## config.mk

```make
export PLATFORM = asap7
export DESIGN_NAME = math_accum_dump_48
export DESIGN_NICKNAME = d
export VERILOG_FILES = /design/src/rtl/math_accum_dump_48.sv
export SDC_FILE = /design/constraint.sdc
export NUM_CORES = 1
export LEC_CHECK = 0
export BUFFER_PORTS_ARGS = -buffer_cell BUFx4_ASAP7_75t_R
export CORE_MARGIN = 3
export CORE_UTILIZATION = 40
export CORNER = TC
export CTS_CLUSTER_SIZE = 25
export DETAILED_ROUTE_END_ITERATION = 12
export GPL_TIMING_DRIVEN = 0
export PLACE_DENSITY = 0.57
export SYNTH_ARGS = -nofsm -noshare
export SYNTH_HDL_FRONTEND = slang
export SYNTH_SLANG_ARGS = --single-unit
```

## constraint.sdc

```tcl
# times in ps, capacitances in fF
create_clock -name clk -period 910 [get_ports clk]
set_input_delay 136.5 -clock clk [delete_from_list [all_inputs] [get_ports clk]]
set_output_delay 136.5 -clock clk [all_outputs]
set_load 2 [all_outputs]
```

## src/rtl/math_accum_dump_48.sv

```systemverilog
// Block accumulate-and-dump for 49-bit adder sums: sums len samples (or up to a flush),
// then emits a rounded, right-shifted, 48-bit saturated result as a one-cycle pulse.
module math_accum_dump_48 #(
    parameter int CNT_WIDTH = 16,
    parameter int SHIFT     = 0
) (
    input  logic                 clk,
    input  logic                 rst,
    input  logic                 ena,
    input  logic [48:0]          din,
    input  logic                 din_valid,
    input  logic [CNT_WIDTH-1:0] len,
    input  logic                 flush,
    output logic [47:0]          dout,
    output logic                 dout_valid,
    output logic                 dout_sat
);

    localparam int AW = 49 + CNT_WIDTH;
    localparam logic [CNT_WIDTH-1:0] ONE = CNT_WIDTH'(1);
    localparam logic signed [AW:0] HALF = $signed(({{AW{1'b0}}, 1'b1} << SHIFT) >> 1);
    localparam logic signed [AW:0] MAXV = $signed({{(AW-46){1'b0}}, {47{1'b1}}});
    localparam logic signed [AW:0] MINV = $signed({{(AW-46){1'b1}}, {47{1'b0}}});

    typedef enum logic {IDLE, ACCUM} state_t;

    // One guard bit above the accumulator keeps the rounding add from wrapping.
    function automatic logic signed [AW:0] round_shift(input logic signed [AW-1:0] v);
        logic signed [AW:0] t;
        t = $signed({v[AW-1], v}) + HALF;
        return t >>> SHIFT;
    endfunction

    // Returns {sat_flag, value[47:0]}.
    function automatic logic [48:0] saturate(input logic signed [AW:0] v);
        if (v > MAXV) begin
            return {1'b1, MAXV[47:0]};
        end else if (v < MINV) begin
            return {1'b1, MINV[47:0]};
        end else begin
            return {1'b0, v[47:0]};
        end
    endfunction

    state_t                 state_q, state_d;
    logic signed [AW-1:0]   acc_q, acc_d;
    logic [CNT_WIDTH-1:0]   cnt_q, cnt_d;
    logic [CNT_WIDTH-1:0]   len_q, len_d;
    logic [47:0]            dout_q, dout_d;
    logic                   sat_q, sat_d;
    logic                   vld_q, vld_d;

    logic signed [AW-1:0]   din_ext;
    logic signed [AW-1:0]   sum;
    logic [CNT_WIDTH-1:0]   len_eff;
    logic                   dump;
    logic signed [AW:0]     rs;
    logic [48:0]            sv;

    assign din_ext = $signed({{CNT_WIDTH{din[48]}}, din});
    assign len_eff = (len == '0) ? ONE : len;

    always_comb begin
        state_d = state_q;
        acc_d   = acc_q;
        cnt_d   = cnt_q;
        len_d   = len_q;
        dout_d  = dout_q;
        sat_d   = sat_q;
        vld_d   = 1'b0;
        dump    = 1'b0;
        sum     = acc_q;

        if (ena) begin
            unique case (state_q)
                IDLE: begin
                    if (din_valid) begin
                        len_d = len_eff;
                        sum   = din_ext;
                        cnt_d = ONE;
                        if (len_eff == ONE || flush) begin
                            dump = 1'b1;
                        end else begin
                            state_d = ACCUM;
                            acc_d   = din_ext;
                        end
                    end
                end
                ACCUM: begin
                    if (din_valid) begin
                        sum   = acc_q + din_ext;
                        cnt_d = cnt_q + ONE;
                    end
                    acc_d = sum;
                    // The block length is the one latched at block start, not the live port.
                    if ((din_valid && (cnt_q + ONE) == len_q) || flush) begin
                        dump = 1'b1;
                    end
                end
                default: state_d = IDLE;
            endcase
        end

        rs = round_shift(sum);
        sv = saturate(rs);

        if (dump) begin
            state_d = IDLE;
            acc_d   = '0;
            cnt_d   = '0;
            dout_d  = sv[47:0];
            sat_d   = sv[48];
            vld_d   = 1'b1;
        end
    end

    always_ff @(posedge clk) begin
        if (rst) begin
            state_q <= IDLE;
            acc_q   <= '0;
            cnt_q   <= '0;
            len_q   <= ONE;
            dout_q  <= '0;
            sat_q   <= 1'b0;
            vld_q   <= 1'b0;
        end else begin
            state_q <= state_d;
            acc_q   <= acc_d;
            cnt_q   <= cnt_d;
            len_q   <= len_d;
            dout_q  <= dout_d;
            sat_q   <= sat_d;
            vld_q   <= vld_d;
        end
    end

    assign dout       = dout_q;
    assign dout_valid = vld_q;
    assign dout_sat   = sat_q;

endmodule

```

After elaboration in Yosys (flattened, before gate mapping)
Cells that the tools add are included.
Widths: inputs -> output; s select.
{"block": "word_totals", "regBits": 148, "output_inout_bits": 50, "wordCells": 47}
{"block": "op_classes", "addsub": 2, "n_lt_le_gt_ge": 2, "eq_ne": 5, "n_mux": 22, "bitwise": 1, "n_reduce_logical": 8}
{"op": "$mux 65", "n": 5}
{"op": "$pmux 65 s2", "n": 2}
{"op": "$mux 49", "n": 2}
{"op": "$add 65x49->65", "n": 1}
{"op": "$gt 65x48->1 const B", "n": 1}
{"op": "$lt 65x48->1 const B", "n": 1}
{"op": "$mux 16", "n": 3}
{"op": "$pmux 16 s2", "n": 1}
{"op": "$add 16x1->16 const B", "n": 1}
{"op": "$eq 16x1->1 const B", "n": 1}
{"op": "$eq 16x16->1", "n": 1}
{"op": "$logic_not 16->1", "n": 1}
{"op": "$reduce_and 3->1", "n": 3}
{"op": "$mux 1", "n": 8}
{"op": "$ne 2x2->1 const B", "n": 3}
{"op": "$logic_or 1x1->1", "n": 2}
{"op": "$pmux 1 s2", "n": 1}
{"op": "$reduce_or 2->1", "n": 1}
{"op": "$logic_and 1x1->1", "n": 1}
{"op": "$not 1->1", "n": 1}

Depth between registers and ports, before layout
{"block": "logic_depth", "ltp_word": 9, "mapped_depth": 20, "mapped_depth_nobuf": 17}

Worst setup path before layout
Ideal clock, no wire load.
{"block": "synth_timing", "kind": "input to register", "startpoint": "input port din[0]", "endpoint": "register dout_q[10] (netlist: dout[10])", "arrival_time_ps": 737.9, "path_slack_ps": 165.7, "cell_stages": 19, "n_path_buf": 3, "cell_sequence": "AND2x2 > FAx1 > INVx1 > MAJx2 > MAJx2 > AO32x1 > AO221x1 > AOI21x1 > OA31x2 > BUFx3 > OAI21x1 > AO22x1 > OR4x1 > OR5x1 > OR5x1 > OA21x2 > BUFx6f > BUFx6f > AO221x1"}
{"block": "synth_via", "elab_chain_len": 7, "word_cells_on_any_way": 9, "classes_between": "1 x add/sub; 2 x order compare; 6 x mux"}
{"item": "start, declared", "line": "10", "source": "input logic [48:0] din,"}
{"item": "$add 65x49->65", "line": "91", "source": "sum = acc_q + din_ext;"}
{"item": "$mux 65", "line": "90", "source": "if (din_valid) begin"}
{"item": "$pmux 65 s2 (*)", "line": "75", "source": "unique case (state_q)"}
{"item": "$mux 65 (*)", "line": "74", "source": "if (ena) begin"}
{"item": "$lt 65x48->1", "line": "38", "source": "end else if (v < MINV) begin"}
{"item": "$mux 49", "line": "38"}
{"item": "$mux 49 (*)", "line": "36", "source": "if (v > MAXV) begin"}
{"item": "end signal, assigned", "line": "131", "source": "dout_q <= dout_d;"}
{"item": "end, declared", "line": "49", "source": "logic [47:0] dout_q, dout_d;"}
Mark *: on every way between the ends. The rest lies on a longest branch, timed or not.
A chain may end at the register's enable or synchronous reset.

Worst setup path after layout
{"block": "layout_timing", "startpoint": "input port din[0]", "endpoint": "register dout_q[14] (netlist: dout[14])"}
The elaborated chain is that of the path after synthesis.

==> impl_metrics.py <==
metrics = {
    "outcome": {
        "status": "finished clean",
    },
    "critical_path": {
        "critPathRequiredTime_ps": 982,
        "end_kind": "register",
        "critPathKind": "in -> reg",
        "cp_max_fo": 10,
        "crit_arrival_ps": 878,
        "startpoint_type": "primary input",
        "rr_worst_depth": 20,
    },
    "pwr": {
        "power_density_nw_per_um2": 2770,
        "p_clk_share_pct": 35.7,
        "p_sw_mw": 0.263,
        "p_int_mw": 0.497,
        "swShare_pct": 34.6,
        "power_mw": 0.761,
        "pwr-share-seq_pct": 29.0,
        "leakage_nw": 259,
        "ir_drop_v": 0.00181,
        "combPwrFrac_pct": 35.3,
    },
    "clock_tree": {
        "clk_pin_slew_ps": 15,
        "tritoncts": "done",
        "cts_buffers": 17,
        "h-tree-depth": 4,
        "cts_setup_buffers": 0,
        "numClockSinks": 148,
        "worstSkewPairLatency_ps": 87,
        "holdBufCountCts": 0,
        "cts_resized": 0,
        "clock_path_buffers": 2,
        "root_buffer": "BUFx8",
    },
    "global_routing": {
        "grt_pass1_vias": 20400,
        "busiest_layer": "M2",
        "grt.overflow.total": 0,
        "grt.total_usage_pct": 11.4,
        "use_m4_pct": 4.33,
        "grt_pass1_wl_um": 13300,
        "use_m2_pct": 24.1,
        "grt_max_degree": 17,
        "grtUsagem3_pct": 22.8,
    },
    "sta": {
        "hold_viol": 0,
        "setup-violations-final": 0,
        "fin_crit_ps": 806,
        "finalCritPeriodShare_pct": 88.6,
        "holdWs_ps": 70.3,
        "tightestPinTransition_ps": 116,
        "worst_slack_ps": 104,
        "fin_setup_tns_ps": 0,
        "slew_headroom_pct": 63.8,
        "drv_slew": 0,
        "finClkSkew_ps": 10.2,
        "rsz0062_at_grt": "no",
        "fmax_mhz": 1240,
    },
    "placed_design": {
        "placed_area_um2": 265,
        "routabilityCongestion": 0.675,
        "hpwlAfterDp_um": 7440,
        "pre_cts_slack_ps": 36.3,
        "port_buffers": 97,
        "placedCellCount": 2531,
    },
    "cells_and_area": {
        "stdcell_count": 2562,
        "fin_util_pct": 44.7,
        "antennaDiodeCount": 0,
        "design_area_um2": 274,
        "nNetsFinal": 2439,
        "synthToLayoutAreaGrowth_pct": 9.60,
        "drive_above_1_share_pct": 38.5,
    },
    "synth": {
        "syn_avg_cell_area_um2": 0.111,
        "syn-cell-area_um2": 250,
        "synthFlopType": "DFFHQNx1",
        "ys_ff_latch": 148,
        "yosys-top-cells-area": "DFFHQNx1 17%, AO21x1 10%, AND2x2 7.6%",
        "seq_area_frac_synth_pct": 17.2,
        "yosysWarningCount": 1,
        "yosysTopAreaCell": "DFFHQNx1",
        "synth_top_area_share_pct": 17.2,
        "synthArstFlopShare_pct": 0,
        "synth_cells": 2252,
        "yosys.cell_types.count": 47,
        "synth.net_count": 2323,
    },
    "detailed_routing": {
        "vias": 24300,
        "ant_nets": 0,
        "drt-pass1-iter-count": 4,
        "post_drt_via_cell_ratio": 9.50,
        "routedWlPerCell_um": 3.77,
        "drc_errors": 0,
        "totalWireLength_um": 9650,
        "drt-initial-drc-count": 837,
    },
    "flow_run": {
        "drv_cap": 0,
    },
    "min_path": {
        "hold_path_class": "reg -> reg",
        "min_path_cells": 2,
    },
    "floorplan": {
        "start_util_pct": 40.8,
        "rows": 91,
        "die_x_um": 31.0,
        "die_height_um": 31.0,
        "die_area_um2": 962,
        "io_pins": 120,
        "design.core.area_um2": 613,
    },
}
[cell usage after synthesis (all sizes together) (44+ instances only)]
cell type and count:
AO21 293, AND2 218, INV 199, BUF 172, DFFHQN 148, AND3 123, OA21 114, NAND2 113
AO221 101, XNOR2 101, AO32 99, NOR2 93, OA211 90, AO22 62, OR2 54, AOI21 44
[logic make-up after synthesis]
family                   count (synthesis)  share of synthesized area [%]
AO/OA/AOI/OAI                          886                           40.0
XOR/XNOR                               112                           7.18
adder cells (fa/ha/maj)                  6                          0.344
buffers and inverters                  371                           8.73
flip-flops                             148                           17.2
AND/OR/NAND/NOR                        729                           26.5
[power groups by stage]
stage | registers (mW) | logic [mW] | clock network [mW]
6_report | 0.221 | 0.269 | 0.271
5_1_grt | 0.221 | 0.276 | 0.280
4_1_cts | 0.221 | 0.265 | 0.273
3_3_place_gp | 0.226 | 0.262 | 0
3_5_place_dp | 0.226 | 0.264 | 0
2_1_floorplan | 0.225 | 0.206 | 0
[registers in the layout (all words and copies together) (netlist names)]
name / cells
acc_q: 65
cnt_q: 16
dout: 48
dout_sat: 1
dout_valid: 1
len_q: 16
state_q: 1
[layout make-up]
class | count | area, µm²
plain buffers | 172 | 13.1
clock buffers | 21 | 6.59
clock inverters | 10 | 2.23
fillers | 3235 | 339
inverters | 199 | 8.75
multi-input cells | 1733 | 185
flip-flops and latches | 148 | 43.2
well taps | 182 | 5.31
repair buffers | 97 | 9.90
[critical path: stages]
cell     delay, ps
BUFx4           25
AND2x2          22
FAx1            42
INVx1           35
MAJx2           36
MAJx2           39
AO32x1          49
AO221x1         57
AOI21x1         36
OA31x2          39
BUFx3           31
OAI21x1         23
AO22x1          32
OR4x1           44
OR5x1           40
OR5x1           47
OA21x2          34
BUFx6f          29
BUFx6f          28
AO221x1         34
[layer usage]
metal / vias to the layer above / wire [µm]
M1: 8476 / -
M2: 13400 / 3340
M3: 2176 / 4560
M4: 300 / 1200
M5: 12 / 527
M6: 0 / 16
M7: - / 0
[worst paths after layout]
kind / from / endpoint / slack (ps)
worst min-delay path: dout[4]$_SDFFE_PP0P_ / dout[4]$_SDFFE_PP0P_ / 70
worst max-delay path: din[0] / dout[14]$_SDFFE_PP0P_ / 104
worst max register to register: acc_q[0]$_SDFFE_PP0P_ / dout[14]$_SDFFE_PP0P_ / 116
worst min register to register: dout[4]$_SDFFE_PP0P_ / dout[4]$_SDFFE_PP0P_ / 70
[placed cells by master, fill, tap and decap left out, drive strengths merged, types with 4 or more instances in the layout]
| cell type | netlist | final |
|---|---|---|
| INV | 199 | 204 |
| OA31 | 4 | 4 |
| AO21 | 293 | 293 |
| NAND2 | 113 | 113 |
| OR4 | 16 | 16 |
| NOR3 | 9 | 9 |
| AOI211 | 9 | 9 |
| AND2 | 218 | 218 |
| NAND3 | 7 | 7 |
| AO211 | 4 | 4 |
| OA22 | 4 | 4 |
| AND5 | 8 | 8 |
| OA211 | 90 | 90 |
| CKINVDC | 0 | 5 |
| OAI21 | 37 | 37 |
| OR5 | 13 | 13 |
| AND3 | 123 | 123 |
| XNOR2 | 101 | 101 |
| OR2 | 54 | 54 |
| NOR2 | 93 | 93 |
| AND4 | 39 | 39 |
| BUF | 172 | 290 |
| OR3 | 36 | 36 |
| AOI21 | 44 | 44 |
| AOI22 | 7 | 7 |
| OAI22 | 4 | 4 |
| DFFHQN | 148 | 148 |
| AO22 | 62 | 62 |
| OA21 | 114 | 114 |
| MAJ | 5 | 5 |
| AOI221 | 6 | 6 |
| AO32 | 99 | 99 |
| XOR2 | 11 | 11 |
| AO221 | 101 | 101 |
Power figures use the tool's default switching activity.
